$ cat src/rtl/control_sequencer.sv
// Microsequencer: owns the T-state counter and decodes IR0 into bus master/slave IDs, PC increment, ALU drive and halt.
// Latency: outputs are combinational from the current T-state and IR; one T-state per clock unless stalled.
// Backpressure: mem_ready=0 holds any T-state that touches memory, with pc_inr suppressed until the advancing cycle.
module control_sequencer #(
    parameter int T_STATES     = 8,
    parameter int ID_WIDTH     = 3,
    parameter int AMID_WIDTH   = 2,
    parameter int ALU_OP_WIDTH = 5,
    parameter int MEM_ID       = 1,
    parameter int Z_BIT        = 0
) (
    input  logic                    clk,
    input  logic                    reset,
    input  logic [7:0]              ir,
    input  logic [3:0]              status,
    input  logic                    mem_ready,
    input  logic                    hlt_req,
    input  logic                    resume,
    output logic [T_STATES-1:0]     t_state,
    output logic [ID_WIDTH-1:0]     mid,
    output logic [ID_WIDTH-1:0]     sid,
    output logic                    mid_en,
    output logic                    sid_en,
    output logic [AMID_WIDTH-1:0]   amid,
    output logic                    pc_inr,
    output logic                    alu_oe,
    output logic [ALU_OP_WIDTH-1:0] alu_opcode,
    output logic                    halted,
    output logic                    illegal
);

    localparam int TW = (T_STATES > 1) ? $clog2(T_STATES) : 1;
    typedef logic [TW-1:0] tcnt_t;

    localparam tcnt_t T0 = tcnt_t'(0);
    localparam tcnt_t T1 = tcnt_t'(1);
    localparam tcnt_t T2 = tcnt_t'(2);
    localparam tcnt_t T3 = tcnt_t'(3);
    localparam tcnt_t T4 = tcnt_t'(4);

    localparam logic [ID_WIDTH-1:0] ID_MEM = ID_WIDTH'(MEM_ID);
    localparam logic [ID_WIDTH-1:0] ID_IR0 = ID_WIDTH'(0);
    localparam logic [ID_WIDTH-1:0] ID_A   = ID_WIDTH'(2);
    localparam logic [ID_WIDTH-1:0] ID_AR0 = ID_WIDTH'(4);
    localparam logic [ID_WIDTH-1:0] ID_AR1 = ID_WIDTH'(5);
    localparam logic [ID_WIDTH-1:0] ID_PC0 = ID_WIDTH'(6);
    localparam logic [ID_WIDTH-1:0] ID_PC1 = ID_WIDTH'(7);

    localparam logic [AMID_WIDTH-1:0] AMID_PC = AMID_WIDTH'(0);
    localparam logic [AMID_WIDTH-1:0] AMID_AR = AMID_WIDTH'(1);

    if (T_STATES < 5) begin : g_chk_tstates
        $error("control_sequencer: T_STATES must be at least 5");
    end
    if (ALU_OP_WIDTH > 6) begin : g_chk_aluop
        $error("control_sequencer: ALU_OP_WIDTH must not exceed 6");
    end

    typedef enum logic [1:0] {
        ST_IDLE,
        ST_RUN,
        ST_EXT_HALT
    } state_t;

    state_t state, state_d;
    tcnt_t  t_cnt, t_cnt_d;
    logic   stall;

    // ---------------------------------------------------------------
    // IR decode
    // ---------------------------------------------------------------
    logic [1:0]          op_type;
    logic [5:0]          sys_fn;
    logic [ID_WIDTH-1:0] ir_mid;
    logic [ID_WIDTH-1:0] ir_sid;
    logic                is_mvi, is_alu, is_sys;
    logic                mvi_mid_mem, mvi_sid_mem;
    logic                op_illegal, op_hlt, op_jmp, op_jz;
    logic                unused_status;

    assign op_type     = ir[7:6];
    assign sys_fn      = ir[5:0];
    assign ir_mid      = ID_WIDTH'(ir[5:3]);
    assign ir_sid      = ID_WIDTH'(ir[2:0]);
    assign is_mvi      = (op_type == 2'b00);
    assign is_alu      = (op_type == 2'b01);
    assign is_sys      = (op_type == 2'b10);
    assign mvi_mid_mem = (ir_mid == ID_MEM);
    assign mvi_sid_mem = (ir_sid == ID_MEM);
    assign op_hlt      = is_sys && (sys_fn == 6'd1);
    assign op_jmp      = is_sys && (sys_fn == 6'd2);
    assign op_jz       = is_sys && (sys_fn == 6'd3);

    // A memory-to-memory move has no single bus transfer, so it is rejected.
    assign op_illegal  = (op_type == 2'b11)
                      || (is_sys && (sys_fn > 6'd3))
                      || (is_mvi && mvi_mid_mem && mvi_sid_mem);

    assign unused_status = ^status;

    // ---------------------------------------------------------------
    // State register
    // ---------------------------------------------------------------
    always_ff @(posedge clk or negedge reset) begin
        if (!reset) begin
            state   <= ST_IDLE;
            t_cnt   <= T0;
            illegal <= 1'b0;
        end else begin
            state <= state_d;
            t_cnt <= t_cnt_d;
            if ((state == ST_RUN) && (t_cnt == T1) && op_illegal) begin
                illegal <= 1'b1;
            end
        end
    end

    // ---------------------------------------------------------------
    // Next-state logic
    // ---------------------------------------------------------------
    logic end_instr;

    always_comb begin
        state_d   = state;
        t_cnt_d   = t_cnt;
        end_instr = 1'b0;
        case (state)
            ST_IDLE: begin
                state_d = ST_RUN;
                t_cnt_d = T0;
            end
            ST_RUN: begin
                if (!stall) begin
                    case (t_cnt)
                        T0: t_cnt_d = T1;
                        T1: begin
                            // A HLT releases straight into fetch; external halt requests are not honoured here.
                            if (op_hlt) begin
                                if (resume) begin
                                    t_cnt_d = T0;
                                end
                            end else if (op_jmp || op_jz) begin
                                t_cnt_d = T2;
                            end else begin
                                end_instr = 1'b1;
                            end
                        end
                        T2: begin
                            if (op_jz && !status[Z_BIT]) begin
                                end_instr = 1'b1;
                            end else begin
                                t_cnt_d = T3;
                            end
                        end
                        T3:      t_cnt_d = T4;
                        T4:      end_instr = 1'b1;
                        default: t_cnt_d = T0;
                    endcase
                end
            end
            ST_EXT_HALT: begin
                if (!hlt_req) begin
                    state_d = ST_RUN;
                    t_cnt_d = T0;
                end
            end
            default: begin
                state_d = ST_IDLE;
                t_cnt_d = T0;
            end
        endcase

        if (end_instr) begin
            t_cnt_d = T0;
            if (hlt_req) begin
                state_d = ST_EXT_HALT;
            end
        end
    end

    // ---------------------------------------------------------------
    // Output decode
    // ---------------------------------------------------------------
    logic pc_base;
    logic mem_access;

    always_comb begin
        t_state    = '0;
        mid        = '0;
        sid        = '0;
        mid_en     = 1'b0;
        sid_en     = 1'b0;
        amid       = AMID_PC;
        pc_base    = 1'b0;
        alu_oe     = 1'b0;
        alu_opcode = '0;
        halted     = 1'b0;
        mem_access = 1'b0;
        stall      = 1'b0;
        pc_inr     = 1'b0;

        if ((state != ST_IDLE) && is_alu) begin
            alu_opcode = ir[ALU_OP_WIDTH-1:0];
        end

        if (state == ST_EXT_HALT) begin
            halted = 1'b1;
        end

        if (state == ST_RUN) begin
            t_state = T_STATES'(1) << t_cnt;
            case (t_cnt)
                T0: begin
                    mid     = ID_MEM;
                    sid     = ID_IR0;
                    mid_en  = 1'b1;
                    sid_en  = 1'b1;
                    pc_base = 1'b1;
                end
                T1: begin
                    if (op_illegal) begin
                        // executes as a NOP
                    end else if (is_mvi) begin
                        mid     = ir_mid;
                        sid     = ir_sid;
                        mid_en  = 1'b1;
                        sid_en  = 1'b1;
                        amid    = mvi_sid_mem ? AMID_AR : AMID_PC;
                        pc_base = mvi_mid_mem;
                    end else if (is_alu) begin
                        alu_oe = 1'b1;
                        sid    = ID_A;
                        sid_en = 1'b1;
                    end else if (op_hlt) begin
                        halted = 1'b1;
                    end else if (op_jmp || op_jz) begin
                        mid     = ID_MEM;
                        sid     = ID_AR0;
                        mid_en  = 1'b1;
                        sid_en  = 1'b1;
                        pc_base = 1'b1;
                    end
                end
                T2: begin
                    mid     = ID_MEM;
                    sid     = ID_AR1;
                    mid_en  = 1'b1;
                    sid_en  = 1'b1;
                    pc_base = 1'b1;
                end
                T3: begin
                    mid    = ID_AR0;
                    sid    = ID_PC0;
                    mid_en = 1'b1;
                    sid_en = 1'b1;
                    amid   = AMID_AR;
                end
                T4: begin
                    mid    = ID_AR1;
                    sid    = ID_PC1;
                    mid_en = 1'b1;
                    sid_en = 1'b1;
                    amid   = AMID_AR;
                end
                default: begin
                    t_state = '0;
                end
            endcase
        end

        mem_access = (mid_en && (mid == ID_MEM)) || (sid_en && (sid == ID_MEM));
        stall      = mem_access && !mem_ready;
        pc_inr     = pc_base && !stall;
    end

endmodule

$ cat config.mk
export PLATFORM = ihp-sg13g2
export DESIGN_NAME = control_sequencer
export DESIGN_NICKNAME = d
export VERILOG_FILES = /design/src/rtl/control_sequencer.sv
export SDC_FILE = /design/constraint.sdc
export NUM_CORES = 1
export LEC_CHECK = 0
export BUFFER_PORTS_ARGS = -buffer_cell sg13g2_buf_1
export CAP_MARGIN = 20
export CELL_PAD_IN_SITES_DETAIL_PLACEMENT = 1
export CELL_PAD_IN_SITES_GLOBAL_PLACEMENT = 2
export CORE_UTILIZATION = 28
export DETAILED_ROUTE_END_ITERATION = 8
export PLACE_DENSITY_LB_ADDON = 0.08
export SYNTH_ARGS = -nofsm -noshare
export SYNTH_HDL_FRONTEND = slang
export SYNTH_SLANG_ARGS = --single-unit
$ cat constraint.sdc
create_clock -name clk -period 2.05 [get_ports clk]
set_clock_uncertainty 0.2 [all_clocks]
set_input_delay 0.3075 -clock clk [delete_from_list [all_inputs] [get_ports clk]]
set_output_delay 0.3075 -clock clk [all_outputs]
set_load 0.05 [all_outputs]
## Word level (Yosys, flattened, before mapping)

Cells that the tools add are included.

- Flip-flop bits (word level): 6
- Input port bits: 17
- Output and inout bits: 27
- Logic and storage cells: 126

- $lt $le $gt $ge: 1
- Eq/ne operators: 22
- Shifts and indexed selects: 1
- Multiplexer cells: 69
- Reductions and logical operators: 30

Operators by type and width:

| kind | number |
|---|---|
| 3-bit 2-to-1 mux | 16 |
| 1-bit 2-to-1 mux | 37 |
| 3-bit one-hot mux with 4 select lines | 2 |
| 8-bit 2-to-1 mux | 2 |
| 3-bit by 1-bit equality test with 1-bit output, second input constant | 5 |
| 3-bit one-hot mux with 5 select lines | 1 |
| 1-bit logical AND | 14 |
| 6-bit by 2-bit equality test with 1-bit output, second input constant | 2 |
| 3-bit inequality test, second input constant | 3 |
| 1-bit one-hot mux with 2 select lines | 4 |
| 1-bit by 3-bit left shift with 8-bit output, first input constant | 1 |
| 2-bit equality test, second input constant | 3 |
| 3-bit by 2-bit equality test with 1-bit output, second input constant | 2 |
| 6-bit by 1-bit equality test with 1-bit output, second input constant | 1 |
| 6-bit by 2-bit greater-than comparator with 1-bit output, second input constant | 1 |
| 2-bit 2-to-1 mux | 3 |
| 2-bit one-hot mux with 3 select lines | 1 |
| 3-bit one-hot mux with 2 select lines | 1 |
| 6-bit AND reduction | 1 |
| 5-bit 2-to-1 mux | 1 |
| 5-bit by 4-bit inequality test with 1-bit output, second input constant | 1 |
| 5-bit inequality test, second input constant | 1 |
| 5-bit OR reduction | 1 |
| 2-bit by 1-bit equality test with 1-bit output, second input constant | 2 |
| other kinds (10) | 17 |

## Depth between registers and ports, before layout

Gate-level depths: netlist of run 1.

- Depth in word-level cells: 18
- Depth in mapped cells: 7
- Gate-level depth less buffers: 6

## Worst setup path before layout of run 1

Ideal clock, no wire load.

- Kind: input-to-output
- Start: input ir[4]
- End: output pc_inr
- Data arrival time: 1317 ps
- Required time: 1542 ps
- Slack: 226 ps
- Stages on the path: 6
- Buffers on the path: 0
- Path through: nor4_2 nand2_1 o21ai_1 a22oi_1 inv_1 and3_1

- Longest elaborated chain between the ends: 16
- Elaborated cells on any way between the ends: 52

RTL lines:

| element | RTL line | source |
|---|---|---|
| from (decl) | 14 | `input logic [7:0] ir,` |
| 6-bit by 2-bit equality test with 1-bit output (on tied branches) | 91, 92 |  |
| 1-bit logical AND (on tied branches) | 91, 92 |  |
| 1-bit logical OR | 236 | `end else if (op_jmp \|\| op_jz) begin` |
| 1-bit 2-to-1 mux | 236 |  |
| 1-bit 2-to-1 mux | 234 | `end else if (op_hlt) begin` |
| 1-bit 2-to-1 mux | 230 | `end else if (is_alu) begin` |
| 3-bit 2-to-1 mux | 223 | `end else if (is_mvi) begin` |
| 3-bit 2-to-1 mux * | 221 | `if (op_illegal) begin` |
| 3-bit one-hot mux with 4 select lines * | 212 | `case (t_cnt)` |
| 3-bit 2-to-1 mux * | 210 | `if (state == ST_RUN) begin` |
| via mid[0] | 20 | `output logic [ID_WIDTH-1:0] mid,` |
| 3-bit by 1-bit equality test with 1-bit output * | 271 | `mem_access = (mid_en && (mid == ID_MEM)) \|\| (sid_en && (sid == ID_MEM));` |
| 1-bit logical AND * | 271 |  |
| 1-bit logical OR * | 271 |  |
| 1-bit logical AND * | 272 | `stall = mem_access && !mem_ready;` |
| 1-bit zero test * | 273 | `pc_inr = pc_base && !stall;` |
| 1-bit logical AND * | 273 |  |
| to (decl) | 25 | `output logic pc_inr,` |

The timed path passes the listed nets; every way through them passes the cells marked *.

## Worst setup path in the final report of run 1

- Start: input ir[4]
- End: output mid_en

- Longest elaborated chain between the ends: 10
- Elaborated cells on any way between the ends: 21

RTL lines:

| element | RTL line | source |
|---|---|---|
| 6-bit by 2-bit equality test with 1-bit output (on tied branches) | 91, 92 |  |
| 1-bit logical AND (on tied branches) | 91, 92 |  |
| 1-bit logical OR | 236 |  |
| 1-bit 2-to-1 mux | 236 |  |
| 1-bit 2-to-1 mux | 234 |  |
| 1-bit 2-to-1 mux | 230 |  |
| 1-bit 2-to-1 mux | 223 |  |
| 1-bit 2-to-1 mux * | 221 |  |
| 1-bit one-hot mux with 2 select lines * | 212 |  |
| 1-bit 2-to-1 mux * | 210 |  |
| to (decl) | 22 | `output logic mid_en,` |

Mark *: on every way between the ends. The rest lies on a longest branch, timed or not.

==> flow_summary.ini, run 1 <==
[run_status]
outcome = completed

[power_and_ir_drop]
leakage_uw = 0.177
ir_worst_vdd_mv = 2.03
p_per_area_nw_per_um2 = 448

[detailed_routing]
routed_via_density = 5.84
wl_metal3_mm = 1.79
firstDrtPassIters = 3
drt-metal2-wl_mm = 2.33
routed-via-count = 940
ant_nets = 0
totalWireLength_mm = 4.12
drc = 0
drt_first_iter_violations = 67
wl_per_cell_um = 25.6
wl_metal4_um = 0

[sta]
finalSetupViolCount = 0
fin_crit_sh_pct = 91.9
setup_tns_ns = 0
maxSlewViolCount = 0
hold_viol_final = 0
drv_fanout = 0
relSlewSlack_pct = 88.5
rsz0062_at_grt = false
tightest_slew_ns = 0.290
period_needed_ns = 1.88
fmax_ghz = 0.531

[yosys]
synth_top_area_share_pct = 21.2
synth_cell_types = 29
syn_area_um2 = 1380
synth_area_leaders = dfrbpq_1 21%, and2_1 6.6%, o21ai_1 5.9%
synthFlopType = dfrbpq_1
synth_common_cells = 10 x and2_1, 10 x inv_1, 9 x nand2_1, 9 x o21ai_1
postSynthAreaPerCell_um2 = 11.5
ys_ff_latch = 6
yosys.area.top_type = dfrbpq_1
postSynthCellCount = 120
ys_warn_count = 1
yosysSeqAreaShare_pct = 21.2

[cts]
cts_sinks = 6
postCtsHoldBufs = 0
clockRootBuffer = buf_4
cts.htree.levels = 1
path_clk_slew_ns = 0.03
clock_latency_ns = 0.16
cts_tree = done
clock_path_buffers = 2
cts_buffers = 3

[flow_run]
max-cap-violations = 0

[floorplan]
fp.coreArea_um2 = 4740
nWellTaps = 0
die_area_um2 = 11100
die_w_um = 105
rows = 18
die_h_um = 105
ioPinCount = 44
start_util_pct = 29.2

[global_routing]
first_global_vias = 1050
antenna_found_initial = 0
grt_pass1_wl_mm = 6.56
global_route.usage.total_pct = 5.36
grt_max_degree = 9
overflow = 0

[setup_path]
startpoint_type = input pin
required_ns = 1.54
crit_arrival_ns = 1.38
end_kind = output port
path_class = input pin to output port
crit_fanout = 4

[min_path]
hold_path_class = flip-flop to flip-flop

[layout]
syn2layout_area_growth_pct = 24.4
fin_nets = 180
layout.cells.non_filler = 161
stdcell_area_um2 = 1720
utilization_pct = 36.4
diodes = 0
layout-drive-gt1-share_pct = 7.45
fill_cells = 394

[place]
dp.cells = 158
place_congestion = 0.499
place_area_um2 = 1670
hpwl_mm = 3.51
portBuffers = 36
==> sequential cells by signal, indices dropped and copies added, names as in the netlist <==
| register | cells |
|---|---|
| illegal | 1 |
| t_cnt | 3 |
| state | 2 |
==> per-layer routing <==
layer	track usage (%)	share of wire, %	vias up
Metal1	-	-	499
Metal2	14.1	57	441
Metal3	8.11	43	0
Metal4	0	0	0
Metal5	0	0	-
==> power breakdown <==
group	total (uW)	internal [uW]	switching (uW)
logic	476	139	336
registers	215	188	26.4
clock network	80.6	53.2	27.2
==> per-stage QoR <==
stage               worst slack [ns]  hold slack [ns]  power [uW]
global route                 0.00161            0.109         827
detailed placement            0.0939           0.0715         695
global placement              0.0936           0.0668         687
CTS                           0.0916           0.0812         778
floorplan                      0.226           0.0869         568
finish                         0.166           0.0765         771
==> critical path: stages <==
cell	delay, ns
buf_1	0.08
or2_1	0.17
nor4_2	0.17
a21oi_1	0.13
a221oi_1	0.17
o21ai_1	0.08
and2_1	0.08
buf_1	0.18
==> layout make-up <==
class / instances / area, um2 / area share [%]
repair buffers: 43 / 328 / 19.1
inverters: 10 / 54.4 / 3.16
tie cells: 4 / 29.0 / 1.69
clock buffers: 3 / 43.5 / 2.53
multi-input cells: 95 / 973 / 56.5
flip-flops and latches: 6 / 294 / 17.1
==> repair_timing <==
action,4_1_cts,5_1_grt
setup buffers,0,0
gates resized for setup,0,1
hold endpoints to repair,0,0
endpoints found under the setup margin,0,1
==> path summary, 6_finish.rpt <==
| path | start | endpoint | slack (ns) | cells past startpoint |
|---|---|---|---|---|
| min in group asynchronous | reset | state[0] | 0.25 | 1 |
| max in group asynchronous | reset | t_cnt[2] | 1.38 | 1 |
| worst min-delay path | illegal | illegal | 0.08 | 2 |
| worst max register to register | state[1] | t_cnt[0] | 0.43 | 6 |
| worst min register to register | illegal | illegal | 0.08 | 2 |
| worst max-delay path | ir[4] | mid_en | 0.17 | 8 |
==> cells in the final DEF, fill, tap and decap left out, drive strengths merged, types with 2 or more instances in the layout <==
master	synthesis	layout
nor2	8	8
nand2b	5	5
dfrbpq	6	6
tielo	1	4
o21ai	9	9
and3	4	4
or2	7	7
nand4	3	3
inv	10	10
nor2b	4	4
a21oi	5	5
a22oi	7	7
a221oi	2	2
nor3	7	7
buf	8	46
and4	2	2
nor4	5	5
and2	10	10
nand2	9	9
a21o	4	4
nand3	3	3
==> kinds of logic (layout without fill, tap and decap cells) <==
logic type | Yosys count | in the layout | synth area share, %
and+or+nand+nor | 68 | 68 | 49.0
other | 1 | 4 | 0.524
AOI/OAI and AO/OA | 27 | 27 | 20.4
buffers and inverters | 18 | 56 | 8.78
DFF | 6 | 6 | 21.2
Note: power is estimated with default switching activity, not from simulation.
==> run 2, diff against run 1 <==
Settings changed: CELL_PAD_IN_SITES_GLOBAL_PLACEMENT 2 to 1, CORE_UTILIZATION 28 to 36.
==> run 2 against run 1 <==
First-iteration DRC count rose by 7.5%. Via count rose by 2.0%. Fmax fell by 1.4%. Die area fell by 15%. Combinational power barely moved. Hold slack improved by 0.0099 ns. Sequential power barely moved. Register-to-register slack improved by 0.07 ns. Sequential share of layout area fell by 0.089 points. Non-clock buffer count rose by 1. Critical path depth rose by 1. Clock power fell by 33%. Largest power group unchanged. Highest routed layer is now Metal4.
==> flow_summary.ini, run 2 (synthesized netlist as in run 1, its figures left out) <==
[run_status]
outcome = completed

[layout]
layout_common_cells = 41 x buf_1, 10 x inv_1, 10 x and2_1, 9 x nand2_1, 9 x o21ai_1
regMostFlops = t_cnt
syn2layout_area_growth_pct = 25.0
layout-drive-gt1-share_pct = 8.64
multi_input_area_um2 = 973
largest_register_ffs = 3
stdcell_area_um2 = 1730
fin_nets = 181
fill_cells = 322
diodes = 0
seqCellArea_um2 = 294
reg_top3 = t_cnt x3, state x2, illegal x1
final_common_cell = buf_1

[sta]
period_needed_ns = 1.91
relSlewSlack_pct = 89.3
setup_tns_ns = 0
fin_crit_sh_pct = 93.2
drv_fanout = 0
finalSetupViolCount = 0
fmax_ghz = 0.523
hold_viol_final = 0
fin_hold_ws_ns = 0.0864
tightest_slew_ns = 0.267
maxSlewViolCount = 0
rsz0062_at_grt = false

[setup_path]
critPathBufInv = 4
worstSetupStartpoint = ir[3]
worstPathCellList = buf_1, nor4_2, buf_2, buf_1, a22oi_1, o21ai_1, nand2_1, a21oi_1, buf_1
path_class = input pin to output port
crit_arrival_ns = 1.40
startpoint_type = input pin
cpMostUsedCell = buf_1
crit_path_top_delay_cell = nor4_2
required_ns = 1.54
regToRegSetupSlack_ns = 0.50
crit_fanout = 4
critPathMaxStageDelay_ns = 0.22
r2r_start = state[1]
crit_family = buffers and inverters
end_kind = output port

[global_routing]
overflow = 0
grt_max_degree = 9
antenna_found_initial = 0
grt_pass1_wl_mm = 6.82
first_global_vias = 1036
global_route.usage.total_pct = 6.60

[cts]
clock_latency_ns = 0.14
cts_buffers = 3
clock_path_buffers = 2
cts_sinks = 6
cts_tree = done
postCtsHoldBufs = 0
path_clk_slew_ns = 0.04
cts.htree.levels = 1
clockRootBuffer = buf_2

[power_and_ir_drop]
ir_worst_vdd_mv = 3.15
leakage_uw = 0.110
p_per_area_nw_per_um2 = 428

[floorplan]
fp.coreArea_um2 = 3720
die_area_um2 = 9410
rows = 16
start_util_pct = 37.3
nWellTaps = 0
die_h_um = 97.0
ioPinCount = 44
die_w_um = 97.0

[place]
portBuffers = 36
place_area_um2 = 1680
place_congestion = 0.508
hpwl_mm = 3.53

[detailed_routing]
wl_per_cell_um = 25.5
firstDrtPassIters = 4
routed_via_density = 5.92
routed-via-count = 959
drt_first_iter_violations = 72
ant_nets = 0
drc = 0
totalWireLength_mm = 4.12

[min_path]
worstHoldStart = illegal
hold_path_class = flip-flop to flip-flop

[flow_run]
max-cap-violations = 0
==> run 2: cell types whose count changed in the layout (fill, tap and decap cells not counted) <==
| cell | before | now |
|---|---|---|
| buf_1 | 42 | 41 |
| buf_8 | 1 | 2 |
| buf_4 | 3 | 0 |
| buf_2 | 0 | 4 |
==> run 2: what timing repair did <==
item / 4_1_cts / 5_1_grt
hold endpoints to repair: 0 / 0
setup buffers: 0 / 2
gates resized for setup: 0 / 1
endpoints found under the setup margin: 0 / 2
==> run 2: worst paths after layout <==
| path | to | cells past startpoint |
|---|---|---|
| hold reg to reg | illegal | 2 |
| max in group asynchronous | t_cnt[0] | 1 |
| min in group asynchronous | state[1] | 1 |
| setup / recovery | sid[2] | 9 |
| setup reg to reg | t_cnt[0] | 6 |
| hold / removal | illegal | 2 |
==> run 2: metrics by stage <==
step                      setup WS (ns)  util, %  instances  power [uW]
after floorplan                   0.226        -        123         568
after global placement            0.122     45.1        157         681
after detailed placement         0.0989     45.1        157         692
after CTS                        0.0988     45.8        160         745
after global routing             0.0301     46.6        162         796
final                             0.139     46.6        162         741
==> run 2: routing by layer <==
metal	vias to the layer above	wire, um	part of all wire, %	GRT usage (%)
Metal1	504	-	-	-
Metal2	438	2210	54	17.1
Metal3	17	1840	45	10.2
Metal4	0	69	1.7	0
Metal5	-	0	0	0
==> run 2: worst register-to-register path, stage delays in order (launching register included) <==
cell and delay [ns]:
dfrbpq_1 0.22, nand2b_2 0.20, nor4_2 0.28, a221oi_1 0.15, nand2b_1 0.16, nor3_2 0.12, a22oi_1 0.08
==> run 2: area by class of cell <==
type | count | share of cell area [%]
Sequential cell | 6 | 17.0
Timing Repair Buffer | 44 | 20.4
Clock buffer | 3 | 1.57
Multi-Input combinational cell | 95 | 56.2
Inverter | 10 | 3.14
Tie cell | 4 | 1.68
==> run 2: power breakdown <==
part           internal, uW  switching (uW)  total, uW
clock network          28.7            24.8       53.6
registers               188            25.6        214
logic                   141             333        474
total                   358             384        741
==> run 3, diff against run 2 <==
Settings changed: SETUP_SLACK_MARGIN set to 0.5.
==> run 3 against run 2 <==
Hold slack better by 0.065 ns. Setup slack better by 0.0064 ns. Clock power rose by 23%. Utilization rose by 24 points. Non-clock buffer count rose by 52. Via count increased by 45%. Sequential power hardly changed. Die area stayed put. Critical path depth is the same.
==> flow_summary.ini, run 3 (synthesized netlist as in run 1, its figures left out) <==
[global_routing]
first_global_vias = 1132
grt_max_degree = 9
global_route.usage.total_pct = 7.65
antenna_found_initial = 0
grt_pass1_wl_mm = 7.70
overflow = 0

[sta]
setup_tns_ns = 0
tightest_slew_ns = 0.221
maxSlewViolCount = 0
relSlewSlack_pct = 91.2
hold_viol_final = 0
finalSetupViolCount = 0
fin_crit_sh_pct = 92.9
period_needed_ns = 1.90
fin_ws_ns = 0.145
fmax_ghz = 0.525
drv_fanout = 0
rsz0062_at_grt = true

[setup_path]
path_class = input pin to output port
worstRegToRegCells = 9
critPathMaxStageDelay_ns = 0.23
critPathBufInv = 3
startpoint_type = input pin
required_ns = 1.54
r2r_start = t_cnt[1]
timing.rr.end = t_cnt[0]
crit_arrival_ns = 1.40
worstPathCellList = buf_16, nor4_2, buf_1, nand2_2, o21ai_1, nand3_1, a21o_1, a21oi_2, buf_8
crit_fanout = 4
end_kind = output port
crit_family = simple AND/OR/NAND/NOR gates
crit_path_top_delay_cell = nor4_2
regToRegSetupSlack_ns = 0.51

[layout]
layout.cells.non_filler = 214
utilization_pct = 70.9
largest_register_ffs = 3
reg_top3 = t_cnt x3, state x2, illegal x1
fill_cells = 269
seqCellArea_um2 = 303
regMostFlops = t_cnt
diodes = 0
final_common_cell = buf_1
multi_input_area_um2 = 1070
layout-drive-gt1-share_pct = 37.9
fin_nets = 233
syn2layout_area_growth_pct = 90.4
layout_common_cells = 55 x buf_1, 22 x buf_2, 15 x buf_8, 9 x o21ai_1, 8 x and2_1

[detailed_routing]
drc = 0
ant_nets = 0
firstDrtPassIters = 4
wl_per_cell_um = 33.3
drt_first_iter_violations = 214
routed_via_density = 6.50
routed-via-count = 1391
totalWireLength_mm = 7.13

[cts]
clock_path_buffers = 2
cts_buffers = 3
postCtsHoldBufs = 0
clock_latency_ns = 0.17
cts.htree.levels = 1
path_clk_slew_ns = 0.05
clockRootBuffer = buf_2
cts_sinks = 6
cts_tree = done

[place]
dp.cells = 158
place_ws_ns = 0.0707
place_congestion = 0.518
portBuffers = 36
hpwl_mm = 3.47

[floorplan]
die_w_um = 97.0
rows = 16
ioPinCount = 44
start_util_pct = 37.3
die_h_um = 97.0
die_area_um2 = 9410
nWellTaps = 0
fp.coreArea_um2 = 3720

[min_path]
holdPathEnd = illegal
worstHoldStart = illegal
hold_path_class = flip-flop to flip-flop
hold_path_depth = 2

[power_and_ir_drop]
p_per_area_nw_per_um2 = 395
comb_power_share_pct = 73.3
pwr-share-seq_pct = 20.4
leakage_uw = 0.0660
p_sw_share_pct = 47.5
clock_power_share_pct = 6.3
internal_power_uw = 547
ir_worst_vdd_mv = 4.39
p_switching_uw = 494
power.total_uw = 1040

[run_status]
outcome = completed

[flow_run]
max-cap-violations = 0
[run 3: cell count changes in the layout (fill, tap and decap cells not counted), sizes merged]
cell | before | now
buf | 47 | 99
[run 3: what timing repair did]
item,4_1_cts,5_1_grt
setup buffers,22,31
setup endpoints to repair,22,26
pin swaps,16,20
gates resized for setup,51,45
[run 3: worst max-delay path by stage]
stage	from	endpoint	slack (ns)	cells after the start
finish	ir[4]	sid[0]	0.15	9
global placement	ir[3]	sid[0]	0.15	8
floorplan	ir[2]	pc_inr	0.34	6
detailed placement	ir[3]	sid[0]	0.07	8
CTS	ir[3]	pc_inr	0.30	9
global route	ir[4]	sid[0]	0.08	9
[run 3: layer usage]
metal | GRT usage [%] | wire length, um
Metal3 | 11.1 | 2890
Metal5 | 0 | 36
Metal4 | 0 | 738
Metal2 | 20.8 | 3470
[run 3: power groups by stage]
stage | Sequential, uW | Combinational (uW) | Clock (uW)
final | 212 | 763 | 66.1
after global routing | 215 | 803 | 73.1
after CTS | 214 | 625 | 57.1
after detailed placement | 214 | 490 | 0
after global placement | 214 | 481 | 0
after floorplan | 206 | 376 | 0
[run 3: area by class of cell]
class	instances	area share (%)
Timing Repair Buffer	96	43.6
Multi-Input combinational cell	95	40.5
Sequential cell	6	11.5
Inverter	10	2.27
Tie cell	4	1.10
Clock buffer	3	1.03
[run 3: stage by stage]
stage / hold slack [ns] / cell area (um2)
floorplan: 0.0869 / 1440
global placement: 0.0698 / 1700
detailed placement: 0.0723 / 1700
CTS: 0.0844 / 2150
global route: 0.168 / 2640
finish: 0.151 / 2640
[run 3: worst min-delay path, cell delays in order (launching register included)]
cell and delay, ns:
dfrbpq_1 0.20, inv_1 0.04, o21ai_1 0.07
